**config.mk**
```make
export PLATFORM = ihp-sg13g2
export DESIGN_NAME = rom_reader_flat
export DESIGN_NICKNAME = d
export VERILOG_FILES = /design/src/rtl/rom_reader_if.sv /design/src/rtl/rom_reader.sv /design/src/flat_wrapper.sv
export SDC_FILE = /design/constraint.sdc
export NUM_CORES = 1
export LEC_CHECK = 0
export ABC_AREA = 1
export BUFFER_PORTS_ARGS = -buffer_cell sg13g2_buf_2
export CORE_ASPECT_RATIO = 1.4
export CORE_MARGIN = 22
export CORE_UTILIZATION = 30
export CTS_BUF_LIST = sg13g2_buf_8 sg13g2_buf_16
export CTS_CLUSTER_DIAMETER = 40
export DETAILED_ROUTE_END_ITERATION = 10
export GPL_TIMING_DRIVEN = 0
export PLACE_DENSITY = 0.46
export SYNTH_ARGS = -nofsm -noshare
export SYNTH_HDL_FRONTEND = slang
export SYNTH_SLANG_ARGS = --single-unit
```
**constraint.sdc**
```tcl
create_clock -name clk -period 1.7 [get_ports clk]
set_clock_uncertainty 0.05 [all_clocks]
set_input_delay 0.255 -clock clk [delete_from_list [all_inputs] [get_ports clk]]
set_output_delay 0.255 -clock clk [all_outputs]
set_load 0.01 [all_outputs]
```
**src/rtl/rom_reader_if.sv**
```systemverilog
// Burst-read bus between a controller, a combinational ROM and the rom_reader block.
interface rom_reader_if #(
  parameter int N = 8
);
  logic         start;
  logic         abort;
  logic         loop;
  logic [N-1:0] base_addr;
  logic [N-1:0] count;
  logic [N-1:0] rom_addr;
  logic [N-1:0] rom_data;
  logic [N-1:0] dout;
  logic         dout_valid;
  logic         dout_ready;
  logic         busy;
  logic         done;

  modport master (
    output start, abort, loop, base_addr, count, rom_data, dout_ready,
    input  rom_addr, dout, dout_valid, busy, done
  );

  modport slave (
    input  start, abort, loop, base_addr, count, rom_data, dout_ready,
    output rom_addr, dout, dout_valid, busy, done
  );
endinterface

```
**src/rtl/rom_reader.sv**
```systemverilog
// Streams a burst of ROM words to a valid/ready consumer; rom_addr from the start edge, dout one edge later.
// One word per 2 cycles at best; dout/dout_valid/rom_addr hold while dout_ready is low.
module rom_reader #(
  parameter int N     = 8,
  parameter int DEPTH = 8
) (
  input  logic          clk,
  input  logic          rst_n,
  rom_reader_if.slave   bus
);

  typedef enum logic [1:0] {IDLE, FETCH, HOLD, DONE} state_t;

  localparam logic [N-1:0] DEPTH_N = N'(DEPTH);
  localparam logic [N-1:0] LAST    = N'(DEPTH - 1);
  localparam logic [N-1:0] ONE     = N'(1);

  state_t       state;
  logic [N-1:0] ptr;
  logic [N-1:0] base_q;
  logic [N-1:0] count_q;
  logic [N-1:0] remaining;
  logic         loop_q;
  logic [N-1:0] dout_q;
  logic         dout_valid_q;
  logic         busy_q;
  logic         done_q;

  assign bus.rom_addr   = ptr;
  assign bus.dout       = dout_q;
  assign bus.dout_valid = dout_valid_q;
  assign bus.busy       = busy_q;
  assign bus.done       = done_q;

  always_ff @(posedge clk or negedge rst_n) begin
    if (!rst_n) begin
      state        <= IDLE;
      ptr          <= '0;
      base_q       <= '0;
      count_q      <= '0;
      remaining    <= '0;
      loop_q       <= 1'b0;
      dout_q       <= '0;
      dout_valid_q <= 1'b0;
      busy_q       <= 1'b0;
      done_q       <= 1'b0;
    end else if (state != IDLE && bus.abort) begin
      // Abort beats any handshake in the same cycle and never produces done.
      state        <= IDLE;
      dout_valid_q <= 1'b0;
      busy_q       <= 1'b0;
      done_q       <= 1'b0;
    end else begin
      case (state)
        IDLE: begin
          if (bus.start && !bus.abort) begin
            ptr       <= bus.base_addr % DEPTH_N;
            base_q    <= bus.base_addr % DEPTH_N;
            count_q   <= bus.count;
            remaining <= bus.count;
            loop_q    <= bus.loop;
            busy_q    <= 1'b1;
            if (bus.count == '0) begin
              state  <= DONE;
              done_q <= 1'b1;
            end else begin
              state  <= FETCH;
            end
          end
        end
        FETCH: begin
          dout_q       <= bus.rom_data;
          dout_valid_q <= 1'b1;
          state        <= HOLD;
        end
        HOLD: begin
          if (dout_valid_q && bus.dout_ready) begin
            dout_valid_q <= 1'b0;
            if (remaining > ONE) begin
              ptr       <= (ptr == LAST) ? '0 : ptr + ONE;
              remaining <= remaining - ONE;
              state     <= FETCH;
            end else if (loop_q) begin
              ptr       <= base_q;
              remaining <= count_q;
              state     <= FETCH;
            end else begin
              state  <= DONE;
              done_q <= 1'b1;
            end
          end
        end
        DONE: begin
          state  <= IDLE;
          done_q <= 1'b0;
          busy_q <= 1'b0;
        end
        default: begin
          state        <= IDLE;
          dout_valid_q <= 1'b0;
          busy_q       <= 1'b0;
          done_q       <= 1'b0;
        end
      endcase
    end
  end

endmodule

```
**src/flat_wrapper.sv**
```systemverilog
// flat-port wrapper written by rule: the top's interface ports become plain ports
module rom_reader_flat 
#(
  parameter int N     = 8,
  parameter int DEPTH = 8
)
  (clk, rst_n, bus_start, bus_abort, bus_loop, bus_base_addr, bus_count, bus_rom_data, bus_dout_ready, bus_rom_addr, bus_dout, bus_dout_valid, bus_busy, bus_done);
  rom_reader_if #(.N(N)) bus_i ();
  input  logic clk;
  input  logic rst_n;
  input wire logic [$bits(bus_i.start)-1:0] bus_start;
  input wire logic [$bits(bus_i.abort)-1:0] bus_abort;
  input wire logic [$bits(bus_i.loop)-1:0] bus_loop;
  input wire logic [$bits(bus_i.base_addr)-1:0] bus_base_addr;
  input wire logic [$bits(bus_i.count)-1:0] bus_count;
  input wire logic [$bits(bus_i.rom_data)-1:0] bus_rom_data;
  input wire logic [$bits(bus_i.dout_ready)-1:0] bus_dout_ready;
  output wire logic [$bits(bus_i.rom_addr)-1:0] bus_rom_addr;
  output wire logic [$bits(bus_i.dout)-1:0] bus_dout;
  output wire logic [$bits(bus_i.dout_valid)-1:0] bus_dout_valid;
  output wire logic [$bits(bus_i.busy)-1:0] bus_busy;
  output wire logic [$bits(bus_i.done)-1:0] bus_done;
  assign bus_i.start = bus_start;
  assign bus_i.abort = bus_abort;
  assign bus_i.loop = bus_loop;
  assign bus_i.base_addr = bus_base_addr;
  assign bus_i.count = bus_count;
  assign bus_i.rom_data = bus_rom_data;
  assign bus_i.dout_ready = bus_dout_ready;
  assign bus_rom_addr = bus_i.rom_addr;
  assign bus_dout = bus_i.dout;
  assign bus_dout_valid = bus_i.dout_valid;
  assign bus_busy = bus_i.busy;
  assign bus_done = bus_i.done;
  rom_reader #(.N(N), .DEPTH(DEPTH)) u_core (.clk(clk), .rst_n(rst_n), .bus(bus_i));
endmodule
```
# Word level (Yosys, flattened, before mapping)
# Index checks and enable logic that the tools add are counted.
# W data, S select, Z words.
[classes] eq_ne=12 order_cmp=1 bitwise=1 add_sub_neg=2 reduce_logical=18 n_mux=31
[ops] cell="$mux W8" count=9
[ops] cell="$pmux W8 S2" count=2
[ops] cell="$mux W2" count=6
[ops] cell="$ne A3 B1 Y1 const B" count=4
[ops] cell="$mux W1" count=10
[ops] cell="$add A8 B1 Y8 const B" count=1
[ops] cell="$eq A8 B3 Y1 const B" count=1
[ops] cell="$gt A8 B1 Y1 const B" count=1
[ops] cell="$logic_not A8 Y1" count=1
[ops] cell="$pmux W2 S4" count=1
[ops] cell="$reduce_and A2 Y1" count=4
[ops] cell="$sub A8 B1 Y8 const B" count=1
[ops] cell="$reduce_and A6 Y1" count=1
[ops] cell="$reduce_bool A3 Y1" count=2
[ops] cell="$reduce_and A5 Y1" count=1
[ops] cell="$eq A2 B2 Y1 const B" count=2
[ops] cell="$ne A2 B1 Y1 const B" count=2
[ops] cell="$pmux W1 S2" count=2
[ops] cell="$reduce_bool A2 Y1" count=2
[ops] cell="$reduce_bool A4 Y1" count=1
[ops] cell="$logic_and A1 B1 Y1" count=3
[ops] cell="$ne A3 B2 Y1 const B" count=1
[ops] cell="$ne A3 B3 Y1 const B" count=1
[ops] cell="$pmux W1 S3" count=1
[ops] cell="other kinds (5)" count=5
[word_totals] register_bits=41 elab_cells=75 input_bits=30

# Logic depth before layout (Yosys ltp)
# Gate-level depths: netlist (run 1).
[depth] word_depth=5 mapped_depth=9 ltp_nobuf=9

# Worst setup path after synthesis (run 1)
# Ideal clock, no wire load.
[synth_path] path_type="flip-flop to flip-flop" startpoint="register u_core.state[1]" endpoint="register u_core.remaining[5]" setup_time_ns=0.118 path_buffers=1 arrival_time_ns=1.043 slack_ns=0.489 path_stages_with_launch=9 cell_sequence="dfrbpq_1 > inv_4 > nor2_2 > inv_4 > nor3_2 > a21oi_2 > buf_8 > nand2_2 > nand2_2"
[synth_via] elab_chain_len=4 elab_cells_between_ends=11
[synth_lines] item="start: declaration" line_no="rom_reader.sv:18" rtl="state_t state;"
[synth_lines] item="start signal: assignment" line_no="rom_reader.sv:37" rtl="state <= IDLE;"
[synth_lines] item="start signal: assignment" line_no="rom_reader.sv:49" rtl="state <= IDLE;"
[synth_lines] item="start signal: assignment" line_no="rom_reader.sv:64" rtl="state <= DONE;"
[synth_lines] item="branches (longest 4 deep; another with $reduce_and A5 Y1)"
[synth_lines] item="end signal: assignment" line_no="rom_reader.sv:60" rtl="remaining <= bus.count;"
[synth_lines] item="end signal: assignment" line_no="rom_reader.sv:81" rtl="remaining <= remaining - ONE;"
[synth_lines] item="end signal: assignment" line_no="rom_reader.sv:85" rtl="remaining <= count_q;"
[synth_lines] item="end: declaration" line_no="rom_reader.sv:22" rtl="logic [N-1:0] remaining;"
# Several ways; the timed one is not identified.
# A chain may end at the register's enable or synchronous reset.

# Worst setup path in the final report (run 1)
# Ends and elaborated chain as after synthesis.

==> impl_metrics.toml, run 1 <==
[sta]
max_freq_mhz = 645.5
drv_slew = 0
rsz0062_at_grt = "no"
maxSlewHeadroom_pct = 89.60
worst_slew_pin_slew_ns = 0.2608
setup_viol = 0
drv_fanout = 0
fin_crit_sh_pct = 91.14
worst_slack_ns = 0.1507
hold_violations = 0
fin_crit_ns = 1.549

[floorplan]
taps = 0
num_io_pins = 49
die_x_um = 142.1
rows = 36
die_y_um = 181.4
floorplan.initialDensity_pct = 30.34
die-area_mm2 = 0.02577
core-area_mm2 = 0.01333

[global_routing]
antenna_found_initial = 0
grt_use_total_pct = 4.806
grt_pass1_wl_um = 13330
grt_max_degree = 9
overflow = 0
grt_pass1_vias = 2043

[place]
port_buffers = 43
place_area_mm2 = 0.004549
post-place-ws_ns = -0.1853
detailed_place_hpwl_um = 6819
dp.cells = 325
gp_congestion = 0.5057

[setup_path]
cp_max_fo = 8
crit_path_start = "u_core.state[1]"
critPathRequiredTime_ns = 1.71
cp-start-kind = "register"
critical_path_arrival_ns = 1.56
endpoint_kind = "register"
r2r_start = "u_core.state[1]"
critical_path_class = "reg -> reg"

[hold_path]
hp-class = "in -> reg"
min_from = "bus_loop"

[routing]
route.vias.total = 1877
drc = 0
metal3_wirelength_um = 3791
antenna_left = 0
wl_metal4_um = 51
dr.first_iter.drc_count = 95
drt-metal2-wl_um = 4781
drt_pass1_iterations = 4
viasPerCell = 5.504
wire_per_inst_um = 25.29
wirelength_um = 8624

[cells_and_area]
n_antenna_cell = 0
ff_latch_area_mm2 = 0.002009
drive_gt1_share_pct = 24.93
fin_nets = 366
final_core_util_pct = 36.19
fin_area_mm2 = 0.004823
multiInputGateArea_mm2 = 0.001865
n_fill_cell = 917
syn2layout_area_growth_pct = 19.30
instances_no_fill = 341

[run_status]
status = "completed"

[clock_network]
clockBufferDepth = 2
cts_tree = "done"
numCtsBuffers = 9
cts_sinks = 41
ctsHoldBuffers = 0
clkLatencyLatePin_ns = 0.17
cts.htree.levels = 3
clockRootBuffer = "buf_8"
path_clk_slew_ns = 0.03
cts_setup_buffers = 0

[power_and_ir_drop]
max-vdd-ir-drop_v = 0.004780
leakagePower_uw = 0.5444
p_total_uw = 3958
power_density_mw_per_mm2 = 820.7

[synth]
netlist_instances = 266
synth_cell_types = 23
synth-warning-count = 1
synth_area_leaders = "dfrbpq_1 (50%), nand2_1 (14%), mux2_1 (6.7%)"
yosysTopAreaCell = "dfrbpq_1"
avgSynthCellArea_um2 = 15.20
synth_top_area_share_pct = 49.69
ys_seq_area_share_pct = 49.69
synthesis.area_mm2 = 0.004042
syn_nets = 296
synth_seq_cells = 41

[run]
maxCapViolCount = 0
-- worst paths after layout --
kind	to	slack, ns	cells past startpoint
worst max-delay path	u_core.remaining[5]	0.15	11
max in group asynchronous	u_core.count_q[6]	0.89	3
worst max register to register	u_core.remaining[5]	0.15	11
min in group asynchronous	u_core.remaining[6]	0.36	2
worst min-delay path	u_core.loop_q	0.22	3
worst min register to register	u_core.bus.done	0.23	2
-- metal layers --
metal	share of wire, %	track usage (%)	vias up
Metal1	-	-	1037
Metal2	55	12.50	830
Metal3	44	7.286	10
Metal4	0.59	0	0
Metal5	0	0	-
-- synthesized netlist by cell type, drive strengths merged --
library cell,count
a21oi,7
and3,1
buf,7
dfrbpq,41
inv,17
mux2,15
nand2,96
nand2b,3
nand3,28
nand3b,2
nor2,29
nor2b,3
nor3,3
o21ai,10
xnor2,3
xor2,1
-- area by class of cell --
| type | instances | share of cell area, % |
|---|---|---|
| multi-input cells | 201 | 38.68 |
| repair buffers | 59 | 10.91 |
| flip-flops and latches | 41 | 41.65 |
| clock buffers | 9 | 4.402 |
| plain buffers | 7 | 1.430 |
| inverters | 17 | 2.144 |
| clock inverters | 7 | 0.7901 |
-- layout by cell type (no fill, tap or decap), types with 2 or more instances in the layout --
| cell type | n |
|---|---|
| nor3_1 | 2 |
| nor2_1 | 26 |
| mux2_1 | 15 |
| nor2_2 | 3 |
| buf_2 | 46 |
| nand2b_1 | 3 |
| nor2b_1 | 3 |
| xnor2_1 | 3 |
| inv_1 | 22 |
| nand3_1 | 28 |
| nand3b_1 | 2 |
| inv_4 | 2 |
| buf_1 | 18 |
| o21ai_1 | 10 |
| a21oi_1 | 6 |
| dfrbpq_1 | 41 |
| nand2_2 | 21 |
| nand2_1 | 75 |
| buf_8 | 11 |
-- cells by family (layout without fill, tap and decap cells) --
kind of cell | after synthesis | count (layout) | synth area share [%]
and+or+nand+nor | 165 | 165 | 33.93
xor gates and xnor gates | 4 | 4 | 1.436
DFF | 41 | 41 | 49.69
muxes | 15 | 15 | 6.732
buffers and inverters | 24 | 99 | 4.264
AOI/OAI and AO/OA | 17 | 17 | 3.950
-- per-stage QoR --
stage | setup TNS [ns] | hold WS, ns
2_1_floorplan | 0 | 0.2180
3_3_place_gp | 0 | 0.2283
3_5_place_dp | -1.356 | 0.2310
4_1_cts | 0 | 0.2057
5_1_grt | 0 | 0.2042
6_report | 0 | 0.2159
-- where the power goes --
group,internal [uW],switching [uW]
logic,555,673
registers,1880,172
clock network,401,274
-- sequential cells by signal, indices dropped and copies added, names as in the netlist --
register	count
u_core.bus.dout	8
u_core.bus.rom_addr	8
u_core.count_q	8
u_core.remaining	8
u_core.base_q	3
u_core.state	2
u_core.bus.busy	1
u_core.bus.done	1
u_core.bus.dout_valid	1
u_core.loop_q	1
-- critical path: stages (launching register included) --
cell and delay [ns]:
dfrbpq_1 0.26, inv_4 0.05, nor2_2 0.07, buf_2 0.15, inv_4 0.05, nor3_2 0.18
buf_8 0.14, a21oi_2 0.11, buf_8 0.11, buf_2 0.14, nand2_2 0.07, nand2_2 0.05
-- timing repair --
| action | 4_1_cts | 5_1_grt |
|---|---|---|
| pin swaps | 0 | 0 |
| resized for setup | 3 | 3 |
| endpoints found under the setup margin | 8 | 9 |
Power figures use the tool's default switching activity.
==> inputs of run 2 (changes only) <==
--- a/config.mk
+++ b/config.mk
@@ -6,6 +6,7 @@
 export NUM_CORES = 1
 export LEC_CHECK = 0
 export ABC_AREA = 1
+export ABC_CLOCK_PERIOD_IN_PS = 1700
 export BUFFER_PORTS_ARGS = -buffer_cell sg13g2_buf_2
 export CORE_ASPECT_RATIO = 1.4
 export CORE_MARGIN = 22
@@ -14,7 +15,6 @@
 export CTS_CLUSTER_DIAMETER = 40
 export DETAILED_ROUTE_END_ITERATION = 10
 export GPL_TIMING_DRIVEN = 0
-export PLACE_DENSITY = 0.46
 export SYNTH_ARGS = -nofsm -noshare
 export SYNTH_HDL_FRONTEND = slang
 export SYNTH_SLANG_ARGS = --single-unit
==> run 2 against run 1 <==
  * Cell count unchanged
  * Worst setup slack worse by 0.0029 ns
  * Wire length down 3.7%
  * Global-route usage down 0.14 points
  * Critical endpoint unchanged
  * Non-clock buffer count unchanged
  * Largest cell class unchanged
==> impl_metrics.toml, run 2 (synthesis gave the netlist of run 1 again) <==
[setup_path]
critical_path_class = "reg -> reg"
endpoint_kind = "register"
critical_path_arrival_ns = 1.56
critPathRequiredTime_ns = 1.71
cp_max_fo = 8
cp-start-kind = "register"

[routing]
drt-metal2-wl_um = 4720
metal3_wirelength_um = 3479
drt_pass1_iterations = 4
drc = 0
wire_per_inst_um = 24.35
wl_metal4_um = 106
wirelength_um = 8305
antenna_left = 0
route.vias.total = 1915
viasPerCell = 5.616
dr.first_iter.drc_count = 76

[sta]
rsz0062_at_grt = "no"
whs_ns = 0.2202
setup_viol = 0
drv_slew = 0
hold_violations = 0
drv_fanout = 0
maxSlewHeadroom_pct = 90.25
max_freq_mhz = 644.3
worst_slew_pin_slew_ns = 0.2445
fin_crit_sh_pct = 91.30
fin_crit_ns = 1.552
tns_ns = 0

[cells_and_area]
ff_latch_area_mm2 = 0.002009
fin_area_mm2 = 0.004805
multiInputGateArea_mm2 = 0.001862
fin_nets = 366
drive_gt1_share_pct = 24.63
n_antenna_cell = 0
syn2layout_area_growth_pct = 18.85
layout_commonest_cell = "nand2_1"
instances_no_fill = 341
n_fill_cell = 887
final_cell_mix = "nand2_1 (76), buf_2 (47), dfrbpq_1 (41)"

[global_routing]
grt_pass1_wl_um = 13000
grt_use_total_pct = 4.668
grt_max_degree = 9
grt_pass1_vias = 2011
overflow = 0
antenna_found_initial = 0

[floorplan]
num_io_pins = 49
rows = 36
die_y_um = 181.4
taps = 0
die-area_mm2 = 0.02577
core-area_mm2 = 0.01333
die_x_um = 142.1
floorplan.initialDensity_pct = 30.34

[run_status]
status = "completed"

[power_and_ir_drop]
combPwrFrac_pct = 30.8
p_switching_uw = 1105
power_density_mw_per_mm2 = 820.3
p_int_uw = 2836
clock_power_share_pct = 17.1
swShare_pct = 28.04
p_seq_share_pct = 52.2
max-vdd-ir-drop_v = 0.009137
leakagePower_uw = 0.5512

[clock_network]
path_clk_slew_ns = 0.03
cts.htree.levels = 3
numCtsBuffers = 9
clockRootBuffer = "buf_8"
cts_setup_buffers = 0
ctsHoldBuffers = 0
clockBufferDepth = 2
cts_tree = "done"
cts_sinks = 41
clkLatencyLatePin_ns = 0.17

[run]
maxCapViolCount = 0

[place]
dp.cells = 325
place_area_mm2 = 0.004549
port_buffers = 43
gp_congestion = 0.5200
detailed_place_hpwl_um = 6567

[hold_path]
hp-class = "in -> reg"
[run 2: cell types whose count changed in the layout (fill, tap and decap cells not counted)]
cell and delta:
buf_2 +1, buf_8 -1, nand2_1 +1, nand2_2 -1
[run 2: per-layer routing]
| metal | track usage [%] | vias up | part of all wire [%] |
|---|---|---|---|
| Metal1 | - | 1038 | - |
| Metal2 | 12.22 | 853 | 57 |
| Metal5 | 0 | - | 0 |
| Metal3 | 6.952 | 24 | 42 |
| Metal4 | 0.08932 | 0 | 1.3 |
[run 2: metrics by stage]
step | utilization [%] | total power [uW] | worst slack (ns)
after floorplan | - | 2879 | 0.4889
after global placement | 33.27 | 3230 | 0.1658
after detailed placement | 34.14 | 3292 | -0.09387
after CTS | 36.04 | 3988 | 0.06371
after global routing | 36.06 | 4182 | 0.03000
final | 36.06 | 3941 | 0.1478
[run 2: power by group through the flow]
| stage | combinational [uW] | clock [uW] | sequential (uW) |
|---|---|---|---|
| 2_1_floorplan | 817 | 0 | 2060 |
| 3_3_place_gp | 1170 | 0 | 2060 |
| 3_5_place_dp | 1220 | 0 | 2070 |
| 4_1_cts | 1230 | 695 | 2060 |
| 5_1_grt | 1360 | 736 | 2090 |
| 6_report | 1210 | 673 | 2060 |
[run 2: layout make-up]
| class | instances | area share [%] |
|---|---|---|
| Clock buffer | 9 | 4.418 |
| Inverter | 17 | 2.153 |
| Clock inverter | 7 | 0.7931 |
| Timing Repair Buffer | 59 | 10.65 |
| Sequential cell | 41 | 41.81 |
| Buffer | 7 | 1.435 |
| Multi-Input combinational cell | 201 | 38.75 |
[run 2: path summary, 6_finish.rpt]
kind | startpoint | end | slack [ns] | cells past startpoint
min reg2reg | u_core.bus.done | u_core.bus.done | 0.24 | 2
max | u_core.state[1] | u_core.remaining[5] | 0.15 | 11
max reg2reg | u_core.state[1] | u_core.remaining[5] | 0.15 | 11
min in group asynchronous | rst_n | u_core.remaining[6] | 0.36 | 2
max in group asynchronous | rst_n | u_core.state[0] | 0.92 | 3
min | bus_rom_data[2] | u_core.bus.dout[2] | 0.22 | 2
[run 2: worst max-delay path, stage by stage, from the launching register on]
cell	delay, ns
dfrbpq_1	0.26
inv_4	0.05
nor2_2	0.06
buf_2	0.14
inv_4	0.05
nor3_2	0.14
buf_2	0.18
a21oi_2	0.14
buf_8	0.12
buf_2	0.14
nand2_2	0.06
nand2_2	0.04
[run 2: timing repair]
action / CTS / global route
resized for setup: 2 / 1
endpoints found under the hold margin: 0 / 0
setup endpoints to repair: 8 / 8
pin swaps: 0 / 0
==> inputs of run 3 (changes only) <==
--- a/config.mk
+++ b/config.mk
@@ -6,7 +6,7 @@
 export NUM_CORES = 1
 export LEC_CHECK = 0
 export ABC_AREA = 1
-export ABC_CLOCK_PERIOD_IN_PS = 1700
+export ABC_CLOCK_PERIOD_IN_PS = 2000
 export BUFFER_PORTS_ARGS = -buffer_cell sg13g2_buf_2
 export CORE_ASPECT_RATIO = 1.4
 export CORE_MARGIN = 22
==> constraint.sdc (replaced) <==
create_clock -name clk -period 2 [get_ports clk]
set_clock_uncertainty 0.05 [all_clocks]
set_input_delay 0.3 -clock clk [delete_from_list [all_inputs] [get_ports clk]]
set_output_delay 0.3 -clock clk [all_outputs]
set_load 0.01 [all_outputs]
==> run 3 against run 2 <==
  * Wire length increased by 0.12%
  * Via count is 0.10% lower
  * Non-clock buffer count stayed put
  * Clock power fell by 15%
  * Largest cell class unchanged
==> impl_metrics.toml, run 3 (synthesis gave the netlist of run 1 again) <==
[run_status]
status = "completed"

[floorplan]
die-area_mm2 = 0.02577
die_y_um = 181.4
num_io_pins = 49
rows = 36
die_x_um = 142.1
floorplan.initialDensity_pct = 30.34
core-area_mm2 = 0.01333
taps = 0

[cells_and_area]
n_antenna_cell = 0
drive_gt1_share_pct = 23.75
syn2layout_area_growth_pct = 18.72
layout_commonest_cell = "nand2_1"
n_fill_cell = 888
multiInputGateArea_mm2 = 0.001862
ff_latch_area_mm2 = 0.002009
final_cell_mix = "nand2_1 (76), buf_2 (44), dfrbpq_1 (41)"
fin_nets = 366

[sta]
maxSlewHeadroom_pct = 89.57
whs_ns = 0.2374
setup_viol = 0
drv_slew = 0
tns_ns = 0
worst_slew_pin_slew_ns = 0.2615
hold_violations = 0
fin_crit_sh_pct = 88.67
drv_fanout = 0
max_freq_mhz = 563.9
fin_crit_ns = 1.773
rsz0062_at_grt = "no"

[clock_network]
cts_setup_buffers = 0
cts.htree.levels = 3
ctsHoldBuffers = 0
numCtsBuffers = 9
cts_tree = "done"
cts_resized = 0
cts_sinks = 41
clkLatencyLatePin_ns = 0.17
clockBufferDepth = 2
path_clk_slew_ns = 0.03
clockRootBuffer = "buf_8"

[place]
port_buffers = 43
gp_congestion = 0.5200
detailed_place_hpwl_um = 6567

[routing]
drc = 0
viasPerCell = 5.610
wirelength_um = 8315
route.vias.total = 1913
dr.first_iter.drc_count = 76
metal3_wirelength_um = 3465
drt-metal2-wl_um = 4722
wl_metal4_um = 106
wire_per_inst_um = 24.38
drt_pass1_iterations = 4
antenna_left = 0

[setup_path]
cp_max_fo = 8
endpoint_kind = "register"
critical_path_class = "reg -> reg"
critPathRequiredTime_ns = 2.01
critical_path_arrival_ns = 1.78
cp-start-kind = "register"

[hold_path]
hp-class = "reg -> reg"

[global_routing]
gr-usage-metal4_pct = 0.08932
use_metal3_pct = 6.952
grt_max_degree = 9
use_metal2_pct = 12.22
grt_pass1_wl_um = 13000
grt-busiest-layer = "Metal2"
overflow = 0
antenna_found_initial = 0
grt_pass1_vias = 2011
grt_use_total_pct = 4.668

[power_and_ir_drop]
leakagePower_uw = 0.5510
power_density_mw_per_mm2 = 696.7
max-vdd-ir-drop_v = 0.007798

[run]
maxCapViolCount = 0
-- run 3: cell count changes in the layout (fill, tap and decap cells not counted) --
cell,previous run,this run
buf_1,18,21
buf_2,47,44
-- run 3: report_power, final --
| part | switching [uW] | internal, uW |
|---|---|---|
| sequential | 147 | 1600 |
| clock | 230 | 341 |
| combinational | 559 | 465 |
| total | 936 | 2410 |
-- run 3: critical path, cell delays in order (launching register included) --
cell and delay [ns]:
dfrbpq_1 0.26, inv_4 0.05, nor2_2 0.06, buf_1 0.18, inv_4 0.07, nor3_2 0.14
buf_1 0.23, a21oi_2 0.18, buf_8 0.12, buf_1 0.19, nand2_2 0.08, nand2_2 0.05
-- run 3: final timing paths --
path	slack, ns	cells past startpoint	from	end
setup / recovery	0.23	11	u_core.state[1]	u_core.remaining[5]
hold / removal	0.24	2	u_core.bus.done	u_core.bus.done
setup reg to reg	0.23	11	u_core.state[1]	u_core.remaining[5]
hold reg to reg	0.24	2	u_core.bus.done	u_core.bus.done
max in group asynchronous	1.17	3	rst_n	u_core.state[0]
min in group asynchronous	0.41	2	rst_n	u_core.remaining[6]
-- run 3: layout make-up --
cell class / instances / share of cell area [%]
Inverter: 17 / 2.155
Clock inverter: 7 / 0.7940
Timing Repair Buffer: 59 / 10.55
Sequential cell: 41 / 41.85
Multi-Input combinational cell: 201 / 38.79
Clock buffer: 9 / 4.423
Buffer: 7 / 1.437
-- run 3: per-stage QoR --
step | instances | power (uW) | util (%) | setup slack (ns) | area, um2
CTS | 341 | 3387 | 36.02 | 0.1920 | 4799
floorplan | 266 | 2447 | - | 0.7889 | 4042
detailed placement | 325 | 2798 | 34.14 | 0.2061 | 4549
global route | 341 | 3551 | 36.02 | 0.06245 | 4799
finish | 341 | 3343 | 36.02 | 0.2266 | 4799
global placement | 309 | 2745 | 33.27 | 0.4658 | 4433
-- run 3: per-layer routing --
layer | vias up | part of all wire (%)
Metal3 | 22 | 42
Metal1 | 1043 | -
Metal2 | 846 | 57
Metal4 | 2 | 1.3
Metal5 | - | 0.25
